`src/rtl/scan_selector_if.sv`:
```
// Bus bundle for scan_selector: channel inputs, scan controls and the output sample handshake.
// The DUT connects through the slave modport; whatever drives the inputs uses master.
interface scan_selector_if #(
  parameter int WIDTH    = 8,
  parameter int CHANNELS = 8,
  parameter int SEL_W    = 3
);
  logic [CHANNELS*WIDTH-1:0] iData;
  logic                      iMode;
  logic [SEL_W-1:0]          iSel;
  logic [CHANNELS-1:0]       iMask;
  logic                      iReady;
  logic [WIDTH-1:0]          oData;
  logic [SEL_W-1:0]          oChan;
  logic                      oValid;
  logic                      oErr;

  modport master (
    output iData, iMode, iSel, iMask, iReady,
    input  oData, oChan, oValid, oErr
  );

  modport slave (
    input  iData, iMode, iSel, iMask, iReady,
    output oData, oChan, oValid, oErr
  );
endinterface

```
`src/rtl/scan_selector.sv`:
```
// Channel selector with manual select or dwell-timed auto scan over a channel mask,
// presenting one registered sample at a time behind a valid/ready handshake.
module scan_selector #(
  parameter int WIDTH    = 8,
  parameter int CHANNELS = 8,
  parameter int SEL_W    = 3,
  parameter int DWELL    = 4
) (
  input  logic          iClk,
  input  logic          iRst,
  scan_selector_if.slave bus
);
  localparam logic [7:0] CNT_TC = 8'(DWELL - 1);

  logic [WIDTH-1:0] data_q, data_d;
  logic [SEL_W-1:0] chan_q, chan_d;
  logic             valid_q, valid_d;
  logic             err_q, err_d;
  logic [SEL_W-1:0] ptr_q, ptr_d;
  logic [7:0]       cnt_q, cnt_d;
  logic             mode_q;
  logic             load;

  logic [WIDTH-1:0] chans [CHANNELS];

  for (genvar k = 0; k < CHANNELS; k++) begin : g_split
    assign chans[k] = bus.iData[k*WIDTH +: WIDTH];
  end

  // Circular search starting just after p; p itself is the last candidate.
  function automatic logic [SEL_W-1:0] next_enabled(input logic [SEL_W-1:0] p,
                                                    input logic [CHANNELS-1:0] m);
    logic [SEL_W-1:0] r;
    logic [SEL_W-1:0] idx_s;
    logic             found;
    int               idx;
    r     = p;
    found = 1'b0;
    for (int i = 1; i <= CHANNELS; i++) begin
      idx   = (int'(p) + i) % CHANNELS;
      idx_s = SEL_W'(idx);
      if (!found && m[idx_s]) begin
        r     = idx_s;
        found = 1'b1;
      end
    end
    return r;
  endfunction

  always_comb begin
    data_d  = data_q;
    chan_d  = chan_q;
    valid_d = valid_q;
    err_d   = 1'b0;
    ptr_d   = ptr_q;
    cnt_d   = cnt_q;
    load    = !valid_q || bus.iReady;

    if (!bus.iMode) begin
      if (load) begin
        if (int'(bus.iSel) < CHANNELS) begin
          data_d  = chans[bus.iSel];
          chan_d  = bus.iSel;
          valid_d = 1'b1;
        end else begin
          valid_d = 1'b0;
          err_d   = 1'b1;
        end
      end
    end else if (!mode_q) begin
      // First auto cycle after manual restarts the dwell; no issue this cycle.
      cnt_d = 8'd0;
      if (load) valid_d = 1'b0;
    end else if (load && (cnt_q == CNT_TC)) begin
      ptr_d = next_enabled(ptr_q, bus.iMask);
      if (bus.iMask[ptr_q]) begin
        data_d  = chans[ptr_q];
        chan_d  = ptr_q;
        valid_d = 1'b1;
        cnt_d   = 8'd0;
      end else begin
        valid_d = 1'b0;
      end
    end else begin
      if (load) valid_d = 1'b0;
      if (cnt_q != CNT_TC) cnt_d = cnt_q + 8'd1;
    end
  end

  // mode_q resets to auto so a scan running out of reset starts its dwell immediately.
  always_ff @(posedge iClk or posedge iRst) begin
    if (iRst) begin
      data_q  <= '0;
      chan_q  <= '0;
      valid_q <= 1'b0;
      err_q   <= 1'b0;
      ptr_q   <= '0;
      cnt_q   <= 8'd0;
      mode_q  <= 1'b1;
    end else begin
      data_q  <= data_d;
      chan_q  <= chan_d;
      valid_q <= valid_d;
      err_q   <= err_d;
      ptr_q   <= ptr_d;
      cnt_q   <= cnt_d;
      mode_q  <= bus.iMode;
    end
  end

  assign bus.oData  = data_q;
  assign bus.oChan  = chan_q;
  assign bus.oValid = valid_q;
  assign bus.oErr   = err_q;
endmodule

```
`src/flat_wrapper.sv`:
```
// flat-port wrapper written by rule: the top's interface ports become plain ports
module scan_selector_flat 
#(
  parameter int WIDTH    = 8,
  parameter int CHANNELS = 8,
  parameter int SEL_W    = 3,
  parameter int DWELL    = 4
)
  (iClk, iRst, bus_iData, bus_iMode, bus_iSel, bus_iMask, bus_iReady, bus_oData, bus_oChan, bus_oValid, bus_oErr);
  scan_selector_if #(.WIDTH(WIDTH), .CHANNELS(CHANNELS), .SEL_W(SEL_W)) bus_i ();
  input  logic iClk;
  input  logic iRst;
  input wire logic [$bits(bus_i.iData)-1:0] bus_iData;
  input wire logic [$bits(bus_i.iMode)-1:0] bus_iMode;
  input wire logic [$bits(bus_i.iSel)-1:0] bus_iSel;
  input wire logic [$bits(bus_i.iMask)-1:0] bus_iMask;
  input wire logic [$bits(bus_i.iReady)-1:0] bus_iReady;
  output wire logic [$bits(bus_i.oData)-1:0] bus_oData;
  output wire logic [$bits(bus_i.oChan)-1:0] bus_oChan;
  output wire logic [$bits(bus_i.oValid)-1:0] bus_oValid;
  output wire logic [$bits(bus_i.oErr)-1:0] bus_oErr;
  assign bus_i.iData = bus_iData;
  assign bus_i.iMode = bus_iMode;
  assign bus_i.iSel = bus_iSel;
  assign bus_i.iMask = bus_iMask;
  assign bus_i.iReady = bus_iReady;
  assign bus_oData = bus_i.oData;
  assign bus_oChan = bus_i.oChan;
  assign bus_oValid = bus_i.oValid;
  assign bus_oErr = bus_i.oErr;
  scan_selector #(.WIDTH(WIDTH), .CHANNELS(CHANNELS), .SEL_W(SEL_W), .DWELL(DWELL)) u_core (.iClk(iClk), .iRst(iRst), .bus(bus_i));
endmodule
```
`config.mk`:
```
export PLATFORM = ihp-sg13g2
export DESIGN_NAME = scan_selector_flat
export DESIGN_NICKNAME = d
export VERILOG_FILES = /design/src/rtl/scan_selector_if.sv /design/src/rtl/scan_selector.sv /design/src/flat_wrapper.sv
export SDC_FILE = /design/constraint.sdc
export NUM_CORES = 1
export LEC_CHECK = 0
export BUFFER_PORTS_ARGS = -buffer_cell sg13g2_buf_1
export CORE_AREA = 18 18 141 169
export CTS_CLUSTER_DIAMETER = 40
export DETAILED_ROUTE_END_ITERATION = 8
export DIE_AREA = 0 0 159 187
export PLACE_DENSITY = 0.62
export SYNTH_ARGS = -nofsm -noshare
export SYNTH_HDL_FRONTEND = slang
export SYNTH_SLANG_ARGS = --single-unit
```
`constraint.sdc`:
```
create_clock -name iClk -period 1.9 [get_ports iClk]
set_clock_uncertainty 0.1 [all_clocks]
set_input_delay 0.285 -clock iClk [delete_from_list [all_inputs] [get_ports iClk]]
set_output_delay 0.285 -clock iClk [all_outputs]
set_load 0.05 [all_outputs]
```
`ihp-sg13g2_excerpts/config.mk`:
```
# Some lines of ihp-sg13g2/config.mk
# A value set with ?= is a default, which the design's own settings replace.
export DONT_USE_CELLS += \
sg13g2_lgcp_1 \
sg13g2_sighold \
sg13g2_slgcp_1 \
sg13g2_dfrbp_2
export MIN_ROUTING_LAYER    ?= Metal2
export MAX_ROUTING_LAYER    ?= Metal5
```
`ihp-sg13g2_excerpts/tech.lef`:
```
# Some lines of ihp-sg13g2/lef/sg13g2_tech.lef
LAYER Metal1
  TYPE ROUTING ;
  DIRECTION HORIZONTAL ;
  PITCH 0.42 ;
  WIDTH 0.16 ;
END Metal1
LAYER Metal2
  TYPE ROUTING ;
  DIRECTION VERTICAL ;
  PITCH 0.48 ;
  WIDTH 0.20 ;
END Metal2
LAYER Metal3
  TYPE ROUTING ;
  DIRECTION HORIZONTAL ;
  PITCH 0.42 ;
  WIDTH 0.20 ;
END Metal3
LAYER Metal4
  TYPE ROUTING ;
  DIRECTION VERTICAL ;
  PITCH 0.48 ;
  WIDTH 0.20 ;
END Metal4
LAYER Metal5
  TYPE ROUTING ;
  DIRECTION HORIZONTAL ;
  PITCH 0.42 ;
  WIDTH 0.20 ;
END Metal5
# Some lines of ihp-sg13g2/lef/sg13g2_stdcell.lef
SITE CoreSite
  CLASS CORE ;
  SIZE 0.48 BY 3.78 ;
END CoreSite
```
`ihp-sg13g2_excerpts/setRC.tcl`:
```
# Some lines of ihp-sg13g2/setRC.tcl
# kohm/um and pF/um, for estimates until the routed wires are extracted.
set_layer_rc -layer Metal2 -resistance 2.53519E-03 -capacitance 1.69121E-04
set_layer_rc -layer Metal3 -resistance 1.54329E-03 -capacitance 1.82832E-04
set_layer_rc -layer Metal4 -resistance 6.31424E-04 -capacitance 1.66454E-04
set_layer_rc -layer Metal5 -resistance 6.84051E-04 -capacitance 8.57431E-05
set_wire_rc -signal -resistance 2.07259E-03 -capacitance 1.73072E-04
set_wire_rc -clock -resistance 2.48603E-03 -capacitance 1.44812E-04
```
`ihp-sg13g2_excerpts/cells.lib`:
```
/* Excerpt of the cell library that the flow read, with its values unchanged. It holds, for a
   selection of cell families, the type with the most total area after synthesis of run 1. It also
   covers part of the worst setup path after synthesis of run 1. Some of that path's arcs have their
   delay table, in full. Of an arc's conditions, only those that set its delay on the path are kept.
   Other cells, attributes and tables are omitted. */
/* ihp-sg13g2/lib/sg13g2_stdcell_typ_1p20V_25C.lib */
library (sg13g2_stdcell_typ_1p20V_25C) {
  delay_model : table_lookup;
  capacitive_load_unit (1,pf);
  leakage_power_unit : "1pW";
  time_unit : "1ns";
  voltage_unit : "1V";
  nom_temperature : 25;
  nom_voltage : 1.2;
  operating_conditions (sg13g2_stdcell_typ_1p20V_25C) {
    process : 1;
    temperature : 25;
    voltage : 1.2;
  }
  lu_table_template (TIMING_DELAY_7x7ds1) {
    variable_1 : input_net_transition;
    variable_2 : total_output_net_capacitance;
  }
  cell (sg13g2_buf_2) {
    area : 9.072;
    pin (X) {
      direction : "output";
      function : "A";
      timing () {
        related_pin : "A";
        timing_sense : positive_unate;
        timing_type : combinational;
        cell_fall (TIMING_DELAY_7x7ds1) {
          index_1 ("0.0186, 0.0966, 0.174, 0.3294, 0.6408, 1.263, 2.5074");
          index_2 ("0.001, 0.0468, 0.078, 0.1296, 0.216, 0.36, 0.6");
          values ( \
            "0.0610477, 0.122568, 0.157706, 0.215185, 0.311077, 0.470558, 0.736255", \
            "0.0973287, 0.160149, 0.195372, 0.252816, 0.348678, 0.508213, 0.773823", \
            "0.121182, 0.185907, 0.221283, 0.278717, 0.374545, 0.533945, 0.799671", \
            "0.154834, 0.224317, 0.259635, 0.317004, 0.4127, 0.572011, 0.837483", \
            "0.200369, 0.278554, 0.314848, 0.371552, 0.466412, 0.625818, 0.890958", \
            "0.25536, 0.348347, 0.386094, 0.442896, 0.537948, 0.696205, 0.961124", \
            "0.323575, 0.436744, 0.478766, 0.539276, 0.635419, 0.794093, 1.05872" \
          );
        }
      }
    }
    pin (A) {
      direction : "input";
      capacitance : 0.00261926;
      rise_capacitance : 0.002663;
      fall_capacitance : 0.00257552;
    }
  }
  cell (sg13g2_dfrbpq_1) {
    area : 48.9888;
    cell_leakage_power : 510.516;
    pin (Q) {
      direction : "output";
      function : "IQ";
    }
    pin (CLK) {
      direction : "input";
      capacitance : 0.00276968;
      rise_capacitance : 0.00296935;
      fall_capacitance : 0.00253673;
    }
    pin (D) {
      direction : "input";
      capacitance : 0.00141962;
      rise_capacitance : 0.00140953;
      fall_capacitance : 0.00142972;
    }
    pin (RESET_B) {
      direction : "input";
      capacitance : 0.00508666;
      rise_capacitance : 0.00509659;
      fall_capacitance : 0.00507838;
    }
    ff (IQ,IQN) {
      clear : "RESET_B'";
      clocked_on : "CLK";
      next_state : "D";
    }
  }
  cell (sg13g2_mux4_1) {
    area : 38.1024;
    cell_leakage_power : 464.975;
    pin (X) {
      direction : "output";
      function : "(A0*(!S0*!S1))+(A1*(S0*!S1))+(A2*(!S0*S1))+(A3*(S0*S1))";
    }
    pin (A0) {
      direction : "input";
      capacitance : 0.0027824;
      rise_capacitance : 0.00282588;
      fall_capacitance : 0.00273892;
    }
    pin (A1) {
      direction : "input";
      capacitance : 0.00275974;
      rise_capacitance : 0.00280055;
      fall_capacitance : 0.00271894;
    }
    pin (A2) {
      direction : "input";
      capacitance : 0.00278105;
      rise_capacitance : 0.0028228;
      fall_capacitance : 0.0027393;
    }
    pin (A3) {
      direction : "input";
      capacitance : 0.00284281;
      rise_capacitance : 0.00288339;
      fall_capacitance : 0.00280222;
    }
    pin (S0) {
      direction : "input";
      capacitance : 0.00824878;
      rise_capacitance : 0.00983066;
      fall_capacitance : 0.0066669;
    }
    pin (S1) {
      direction : "input";
      capacitance : 0.00501805;
      rise_capacitance : 0.0050733;
      fall_capacitance : 0.0049628;
    }
  }
  cell (sg13g2_nand2_1) {
    area : 7.2576;
    cell_leakage_power : 81.2456;
    pin (Y) {
      direction : "output";
      function : "!(A*B)";
    }
    pin (A) {
      direction : "input";
      capacitance : 0.00288593;
      rise_capacitance : 0.00292764;
      fall_capacitance : 0.00284422;
    }
    pin (B) {
      direction : "input";
      capacitance : 0.00297812;
      rise_capacitance : 0.00309603;
      fall_capacitance : 0.0028602;
    }
  }
  cell (sg13g2_o21ai_1) {
    area : 9.072;
    cell_leakage_power : 126.64;
    pin (Y) {
      direction : "output";
      function : "!((A1+A2)*B1)";
      timing () {
        related_pin : "B1";
        timing_sense : negative_unate;
        timing_type : combinational;
        when : "(!A1 * A2)";
        cell_rise (TIMING_DELAY_7x7ds1) {
          index_1 ("0.0186, 0.0966, 0.174, 0.3294, 0.6408, 1.263, 2.5074");
          index_2 ("0.001, 0.0234, 0.039, 0.0648, 0.108, 0.18, 0.3");
          values ( \
            "0.0262113, 0.103863, 0.156151, 0.242507, 0.386914, 0.627693, 1.0289", \
            "0.049992, 0.147256, 0.200681, 0.287231, 0.43188, 0.672791, 1.0747", \
            "0.0625123, 0.18345, 0.241251, 0.329751, 0.474512, 0.715363, 1.11694", \
            "0.0802571, 0.241576, 0.311932, 0.411152, 0.56194, 0.803997, 1.20556", \
            "0.103777, 0.328262, 0.421662, 0.547293, 0.722422, 0.979961, 1.38616", \
            "0.13537, 0.446501, 0.576663, 0.744918, 0.972709, 1.28196, 1.72688", \
            "0.176977, 0.604649, 0.788552, 1.02673, 1.33513, 1.7471, 2.29607" \
          );
        }
      }
    }
    pin (A1) {
      direction : "input";
      capacitance : 0.00337155;
      rise_capacitance : 0.00346418;
      fall_capacitance : 0.00327892;
    }
    pin (A2) {
      direction : "input";
      capacitance : 0.0033406;
      rise_capacitance : 0.00352754;
      fall_capacitance : 0.00315366;
    }
    pin (B1) {
      direction : "input";
      capacitance : 0.00320963;
      rise_capacitance : 0.00329962;
      fall_capacitance : 0.00311964;
    }
  }
  cell (sg13g2_or4_1) {
    area : 14.5152;
    pin (X) {
      direction : "output";
      function : "(A+B+C+D)";
      timing () {
        related_pin : "A";
        timing_sense : positive_unate;
        timing_type : combinational;
        cell_fall (TIMING_DELAY_7x7ds1) {
          index_1 ("0.0186, 0.0966, 0.174, 0.3294, 0.6408, 1.263, 2.5074");
          index_2 ("0.001, 0.0234, 0.039, 0.0648, 0.108, 0.18, 0.3");
          values ( \
            "0.186325, 0.273292, 0.314355, 0.376627, 0.47518, 0.635858, 0.90263", \
            "0.21251, 0.299456, 0.341238, 0.403, 0.501472, 0.662333, 0.928837", \
            "0.231399, 0.318971, 0.360401, 0.422785, 0.520952, 0.681753, 0.948369", \
            "0.259576, 0.349301, 0.391453, 0.454151, 0.552887, 0.713769, 0.980452", \
            "0.297874, 0.392412, 0.436033, 0.500334, 0.599201, 0.760749, 1.0277", \
            "0.342544, 0.448359, 0.494647, 0.560988, 0.661532, 0.823234, 1.09098", \
            "0.390952, 0.517973, 0.570618, 0.642783, 0.748923, 0.912335, 1.18113" \
          );
        }
      }
    }
    pin (A) {
      direction : "input";
      capacitance : 0.00258785;
      rise_capacitance : 0.00260102;
      fall_capacitance : 0.00257468;
    }
    pin (B) {
      direction : "input";
      capacitance : 0.00249715;
      rise_capacitance : 0.00253225;
      fall_capacitance : 0.00246206;
    }
    pin (C) {
      direction : "input";
      capacitance : 0.00246439;
      rise_capacitance : 0.00251537;
      fall_capacitance : 0.00241342;
    }
    pin (D) {
      direction : "input";
      capacitance : 0.00238229;
      rise_capacitance : 0.00248657;
      fall_capacitance : 0.00227801;
    }
  }
}
```
# Use of the excerpt's cells after synthesis of run 1
# synth_cell_usage
lib_cell	n	area_um2
mux4_1	44	1676.5
dfrbpq_1	24	1175.7
o21ai_1	29	263.1
nand2_1	25	181.4
buf_2	16	145.2
or4_1	6	87.1
types not in the excerpt (26)	170	1979.4
all cells	314	5508.4

# Slew, load and delay along the worst setup path after synthesis of run 1
# OpenSTA, ideal clock, no wires.
# synth_path_start
path_kind	input to register
input_arrival_ns	0.2850
# synth_arcs
lib_cell	pins	edge_in_out	input_slew_ns	fanout	load_cap_pF	cell_delay_ns	t_out_ns
buf_2	A -> X	fall -> fall	0.0000	9	0.0255	0.0851	0.3701
mux4_1	A3 -> X	fall -> fall	0.0508	3	0.0079	0.2091	0.5793
mux2_1	A0 -> X	fall -> fall	0.0535	1	0.0026	0.1166	0.6959
buf_2	A -> X	fall -> fall	0.0346	6	0.0197	0.0937	0.7896
or4_1	A -> X	fall -> fall	0.0432	3	0.0084	0.2233	1.0128
or4_1	A -> X	fall -> fall	0.0593	1	0.0031	0.2082	1.2211
o21ai_1	B1 -> Y	fall -> rise	0.0431	1	0.0027	0.0400	1.2611
a21o_1	B1 -> X	rise -> rise	0.0733	1	0.0014	0.0780	1.3391
# synth_path_end
t_arrival_ns	1.3391
required_ns	1.6834
slack_ns	0.3443

==> results of run 1 <==
==> worst reg2reg max path: cells and delay by family, from the launching register on <==
family	cells	stage delay, ns
buffers and inverters	5	0.76
AOI/OAI and AO/OA	1	0.05
DFF	1	0.28
muxes	3	0.41
and+or+nand+nor	1	0.05
==> synth_stat cells (all sizes together), types with 7 or more instances <==
cell type	instances
nor3	10
o21ai	29
a221oi	8
nand2b	7
nand3	14
nor2	9
inv	11
buf	36
mux4	44
dfrbpq	24
nand2	25
nor2b	10
a21oi	15
mux2	34
==> power breakdown <==
part	internal (mW)	total, mW	switching [mW]
registers	0.872	0.957	0.0848
logic	0.903	1.72	0.819
clock network	0.194	0.317	0.122
total	1.97	3.00	1.03
==> metal layers <==
layer / track usage / vias to the layer above
Metal2: 0.174 / 1318
Metal5: 0 / -
Metal1: - / 1474
Metal3: 0.0755 / 62
Metal4: 0.000787 / 0
==> flip-flops by register name, indices dropped and copies added, names as in the netlist <==
name / cells
u_core.bus.oChan: 3
u_core.cnt_q: 8
u_core.bus.oValid: 1
u_core.bus.oData: 8
u_core.mode_q: 1
u_core.ptr_q: 3
==> cells by family after synthesis <==
logic type,count (synthesis)
other,1
AO/OA/AOI/OAI,60
AND/OR/NAND/NOR,102
XOR/XNOR,2
flip-flops,24
multiplexers,78
buffers and inverters,47
==> path summary, 6_finish.rpt <==
path,endpoint,slack (ns)
setup reg to reg,u_core.bus.oData[0],0.12
hold / removal,u_core.bus.oChan[2],0.21
max in group asynchronous,u_core.bus.oData[7],0.97
min in group asynchronous,u_core.cnt_q[3],0.42
setup / recovery,u_core.bus.oData[0],0.12
hold reg to reg,u_core.bus.oChan[2],0.21
==> metrics by stage <==
step                      utilization  setup WS, ns  area (sq um)
after detailed placement        0.342         0.138          6170
final                           0.348         0.121          6290
after global routing            0.348        0.0102          6290
after floorplan                     -         0.344          5510
after CTS                       0.348         0.119          6290
after global placement          0.342         0.169          6170
==> layout make-up <==
class                      instances  share of cell area
multi-input combinational        242               0.618
inverter                          11             0.00953
timing repair buffer             134               0.165
clock buffer                       5              0.0188
sequential                        24               0.187
tie                                1             0.00115
==> reports/metrics.csv, run 1 <==
stage,metric,value,unit
sta,drv_fanout,0,
setup_path,cp-end-kind,flip-flop,
drt,dr_wl_metal3,4810,microns
setup_path,critical_path.cell_chain,buf_8 -> buf_2 -> buf_2 -> buf_2 -> buf_2 -> mux4_1 -> mux2_1 -> nand2_1 -> o21ai_1 -> mux2_1,
cells_and_area,multiInputGateArea,3880,sq um
cells_and_area,diodes,0,
floorplan,die_w,159,microns
setup_path,r2r-start,u_core.ptr_q[1],
logic_synthesis,synth_compound_area_frac,0.111,
global_routing,grt_pass1_wl,20200,microns
drt,wl,13100,microns
clock_network,cts_hold_buf,0,
logic_synthesis,synth.mux.area_fraction,0.416,
setup_path,r2r.worst_path.cells,10,
cells_and_area,mostFrequentLayoutCell,buf_1,
drt,via_per_inst,6.84,
flow_run,maxCapViolations,0,
setup_path,critPathTopFamily,buffers and inverters,
logic_synthesis,synthFlopType,dfrbpq_1,
logic_synthesis,synth_area,5510,sq um
power_and_ir_drop,totalPowerFinal,3.00,mW
clock_network,cts_root_buffer,buf_8,
setup_path,arrival,1.70,ns
logic_synthesis,ys_seq_area_frac,0.213,
setup_path,path_depth,10,
drt,num_vias,2854,
global_routing,grt_max_degree,9,
clock_network,postCtsSetupRepairBufs,0,
sta,hold_viol_final,0,
clock_network,clk_latency,0.14,ns
worst_hold_path,min_path_cells,1,
power_and_ir_drop,power_density,477,nW/um^2
setup_path,crit_top_cell,buf_2,
sta,max_freq,0.562,GHz
logic_synthesis,synth_top_area_cell,mux4_1,
drt,route.top_layer_used,Metal4,
clock_network,numCtsBuffers,5,
sta,relSlewSlack,0.818,
logic_synthesis,synth_nets,393,
global_routing,grt.total_usage,0.0591,
sta,hold_slack,0.212,ns
logic_synthesis,synth_area_leaders,"mux4_1, dfrbpq_1, mux2_1",
setup_path,startpoint_type,flip-flop,
setup_path,critical_path_class,reg2reg,
cells_and_area,seq_area,1180,sq um
global_routing,grt_overflow_total,0,
cells_and_area,layout.nets,498,
floorplan,num_rows,39,
sta,timing.final.crit_period,1.78,ns
logic_synthesis,synth.distinct_cells,32,
sta,worst_slew_pin_slew,0.457,ns
place,dp_cells,412,
setup_path,cp_slowest_stage_delay,0.28,ns
logic_synthesis,synthDominantCellAreaShare,0.304,
floorplan,dieArea,29700,sq um
sta,period_share,0.936,
place,port_buffers,90,
floorplan,pin_count,92,
clock_network,htreeDepth,2,
worst_hold_path,hold_path.startpoint,u_core.bus.oChan[2],
drt,wl_metal2,8000,microns
sta,fin_setup_tns,0,ns
setup_path,crit_slowest_cell,dfrbpq_1,
logic_synthesis,synthXorXnorAreaFrac,0.00527,
logic_synthesis,yosys_warnings,1,
power_and_ir_drop,p_leak,765,nW
cells_and_area,area_growth,14.1,%
place,gp_congestion,0.492,
cells_and_area,fin_cells,417,
run_status,outcome,completed,
logic_synthesis,synth-seq-cells,24,
drt,route.detailed.drc,0,
logic_synthesis,yosys.area_share.simple,0.173,
clock_network,cts_resized,0,
logic_synthesis,avgSynthCellArea,17.5,sq um
drt,wl_metal4,282,microns
place,dp_hpwl,11200,microns
drt,ant_nets,0,
cells_and_area,layout_common_cells,"buf_1, mux4_1, mux2_1",
worst_hold_path,hold_path_class,reg2reg,
floorplan,start_util,0.305,
drt,wl_per_cell,31.4,microns
drt,first_pass_iters,4,
sta,setup_viol,0,
clock_network,clk_pin_slew_worst_paths,0.03,ns
drt,first_iter_violations,225,
logic_synthesis,synthCells,314,
setup_path,cp.buffers_inverters,5,
sta,rsz0062_at_grt,false,
setup_path,required,1.82,ns
floorplan,dieHeight,187,microns
setup_path,path_max_fanout,8,
setup_path,crit_path_start,u_core.ptr_q[1],
logic_synthesis,synth_comb_area_leader,multiplexers,
clock_network,cts.sinks,24,
sta,slew_viol_final,0,
clock_network,cts_buffer_depth,2,
global_routing,antenna_found_initial,0,
power_and_ir_drop,ir_drop,9270,uV
floorplan,n_tap_cell,0,
global_routing,first_global_vias,2879,
cells_and_area,drive_above_1_share,0.0480,
floorplan,core_area,18000,sq um
cells_and_area,fillers,1162,
clock_network,cts_tree,done,
Note: power is estimated with default switching activity, not from simulation.
==> run 2, diff against run 1 <==
- SETUP_SLACK_MARGIN: not set -> 0.2
==> run 2 against run 1 <==
Cell count grew 1.7%; core utilization is 0.57 points higher; final area up 1.6%; combinational power about the same; worst setup slack better by 0.15 ns; sequential share of layout area is 0.25 points lower; register-to-register slack better by 0.15 ns; die area stayed put; worst hold slack about the same; sequential cell count is the same.
==> reports/metrics.csv, run 2 (synthesis gave the netlist of run 1 again) <==
stage,metric,value,unit,change
drt,first_pass_iters,4,,unchanged
sta,rsz0062_at_grt,false,,
cells_and_area,mostFrequentLayoutCell,buf_1,,
sta,hold_viol_final,0,,unchanged
global_routing,grt_max_degree,9,,unchanged
setup_path,required,1.82,ns,about the same
sta,period_share,0.859,,-0.0776
clock_network,cts_buffer_depth,2,,unchanged
global_routing,grt_busiest_layer,Metal2,,
place,gp_congestion,0.492,,unchanged
sta,relSlewSlack,0.899,,+0.0816
floorplan,n_tap_cell,0,,unchanged
setup_path,r2r-start,u_core.ptr_q[1],,
cells_and_area,drive_above_1_share,0.0613,,+0.0134
cells_and_area,seq_area,1180,sq um,+0.31%
setup_path,cp-end-kind,flip-flop,,
global_routing,grt_overflow_total,0,,unchanged
clock_network,clk_pin_slew_worst_paths,0.03,ns,about the same
floorplan,die_w,159,microns,unchanged
global_routing,first_global_vias,2883,,+0.14%
sta,timing.final.crit_period,1.63,ns,-0.147 ns
global_routing,use_metal4,0.000787,,unchanged
sta,setup_viol,0,,unchanged
cells_and_area,diodes,0,,unchanged
global_routing,grt_pass1_wl,20200,microns,+0.22%
drt,wl_per_cell,31.2,microns,-0.66%
drt,ant_nets,0,,unchanged
sta,slew_viol_final,0,,unchanged
drt,first_iter_violations,231,,+2.7%
clock_network,cts_root_buffer,buf_8,,
power_and_ir_drop,p_leak,760,nW,-0.65%
sta,worst_slew_pin_slew,0.252,ns,-0.205 ns
setup_path,r2r.worst_path.cells,8,,-2
global_routing,grt.total_usage,0.0592,,+0.000134
clock_network,numCtsBuffers,5,,unchanged
cells_and_area,multiInputGateArea,3880,sq um,unchanged
worst_hold_path,min_path_cells,1,,unchanged
cells_and_area,area_growth,16.0,%,
global_routing,use_metal2,0.176,,+0.00110
power_and_ir_drop,ir_drop,9260,uV,-0.12%
clock_network,htreeDepth,2,,unchanged
place,dp_hpwl,11200,microns,unchanged
flow_run,maxCapViolations,0,,unchanged
global_routing,metal3_usage,0.0751,,-0.000346
sta,fin_ws,0.269,ns,+0.147 ns
floorplan,start_util,0.305,,unchanged
floorplan,core_area,18000,sq um,unchanged
setup_path,reg2reg_to,u_core.ptr_q[2],,
sta,drv_fanout,0,,unchanged
cells_and_area,layout_common_cells,"buf_1, mux4_1, mux2_1",,
sta,max_freq,0.613,GHz,+9.0%
cells_and_area,fillers,1159,,-0.26%
setup_path,critical_path_class,reg2reg,,
global_routing,antenna_found_initial,0,,unchanged
power_and_ir_drop,power_density,474,nW/um^2,-0.59%
setup_path,startpoint_type,flip-flop,,
drt,route.detailed.drc,0,,unchanged
clock_network,cts_tree,done,,
setup_path,r2r_slack,0.27,ns,+0.15 ns
worst_hold_path,hold_path.startpoint,u_core.bus.oChan[2],,
clock_network,clk_latency,0.14,ns,about the same
run_status,outcome,completed,,
drt,via_per_inst,6.80,,-0.62%
floorplan,num_rows,39,,unchanged
setup_path,arrival,1.56,ns,-0.14 ns
sta,hold_slack,0.212,ns,-0.0000930 ns
worst_hold_path,hold_path_class,reg2reg,,
cells_and_area,layout.nets,505,,+1.4%
floorplan,pin_count,92,,unchanged
floorplan,dieArea,29700,sq um,unchanged
worst_hold_path,worst_hold_path.endpoint,u_core.bus.oChan[2],,
clock_network,cts.sinks,24,,unchanged
sta,fin_setup_tns,0,ns,unchanged
place,port_buffers,90,,unchanged
drt,num_vias,2884,,+1.1%
drt,wl,13200,microns,+1.0%
setup_path,path_max_fanout,8,,unchanged
floorplan,dieHeight,187,microns,unchanged
place,pre_cts_ws,0.138,ns,unchanged
==> run 2: worst max-delay path by stage <==
stage               startpoint  cells after the start  slack [ns]                  end
6_report       u_core.ptr_q[1]                      8        0.27      u_core.ptr_q[2]
3_3_place_gp   u_core.ptr_q[1]                     10        0.17  u_core.bus.oData[6]
4_1_cts        u_core.ptr_q[1]                     10        0.21      u_core.ptr_q[2]
5_1_grt        u_core.ptr_q[1]                      7        0.20      u_core.ptr_q[2]
2_1_floorplan     bus_iMask[2]                      8        0.34      u_core.ptr_q[2]
3_5_place_dp   u_core.ptr_q[1]                     10        0.14  u_core.bus.oData[0]
==> run 2: critical path, cell delays in order (launching register included) <==
cell and delay (ns):
dfrbpq_2 0.22, buf_8 0.11, buf_4 0.13, mux4_1 0.25
or2_1 0.13, nor4_2 0.24, a21oi_1 0.14, o21ai_1 0.11
a21o_1 0.09
==> run 2: timing repair <==
action	4_1_cts	5_1_grt
gates cloned	0	0
hold buffers	0	0
endpoints found under the setup margin	11	12
pin swaps	0	4
gates resized for setup	3	5
setup buffers	2	5
==> run 2: metrics by stage <==
| step | util | power, mW | instances | instance area (sq um) |
|---|---|---|---|---|
| 2_1_floorplan | - | 2.37 | 314 | 5510 |
| 3_3_place_gp | 0.342 | 2.67 | 412 | 6170 |
| 3_5_place_dp | 0.342 | 2.68 | 412 | 6170 |
| 4_1_cts | 0.351 | 3.01 | 419 | 6330 |
| 5_1_grt | 0.354 | 3.20 | 424 | 6390 |
| 6_report | 0.354 | 3.03 | 424 | 6390 |
==> run 2: area by class of cell <==
| class | count | share of cell area |
|---|---|---|
| repair buffers | 141 | 0.178 |
| clock buffers | 5 | 0.0185 |
| inverters | 11 | 0.00937 |
| flip-flops and latches | 24 | 0.185 |
| multi-input cells | 242 | 0.608 |
| tie cells | 1 | 0.00114 |
==> run 2: report_power, final <==
group	switching (mW)	internal, mW
logic	0.829	0.923
clock network	0.122	0.194
registers	0.0832	0.875
==> run 2: routing by layer <==
| layer | up-vias | part of all wire | wire length [microns] |
|---|---|---|---|
| Metal2 | 1327 | 0.61 | 8080 |
| Metal5 | - | 0 | 0 |
| Metal3 | 67 | 0.37 | 4830 |
| Metal1 | 1490 | - | - |
| Metal4 | 0 | 0.024 | 317 |
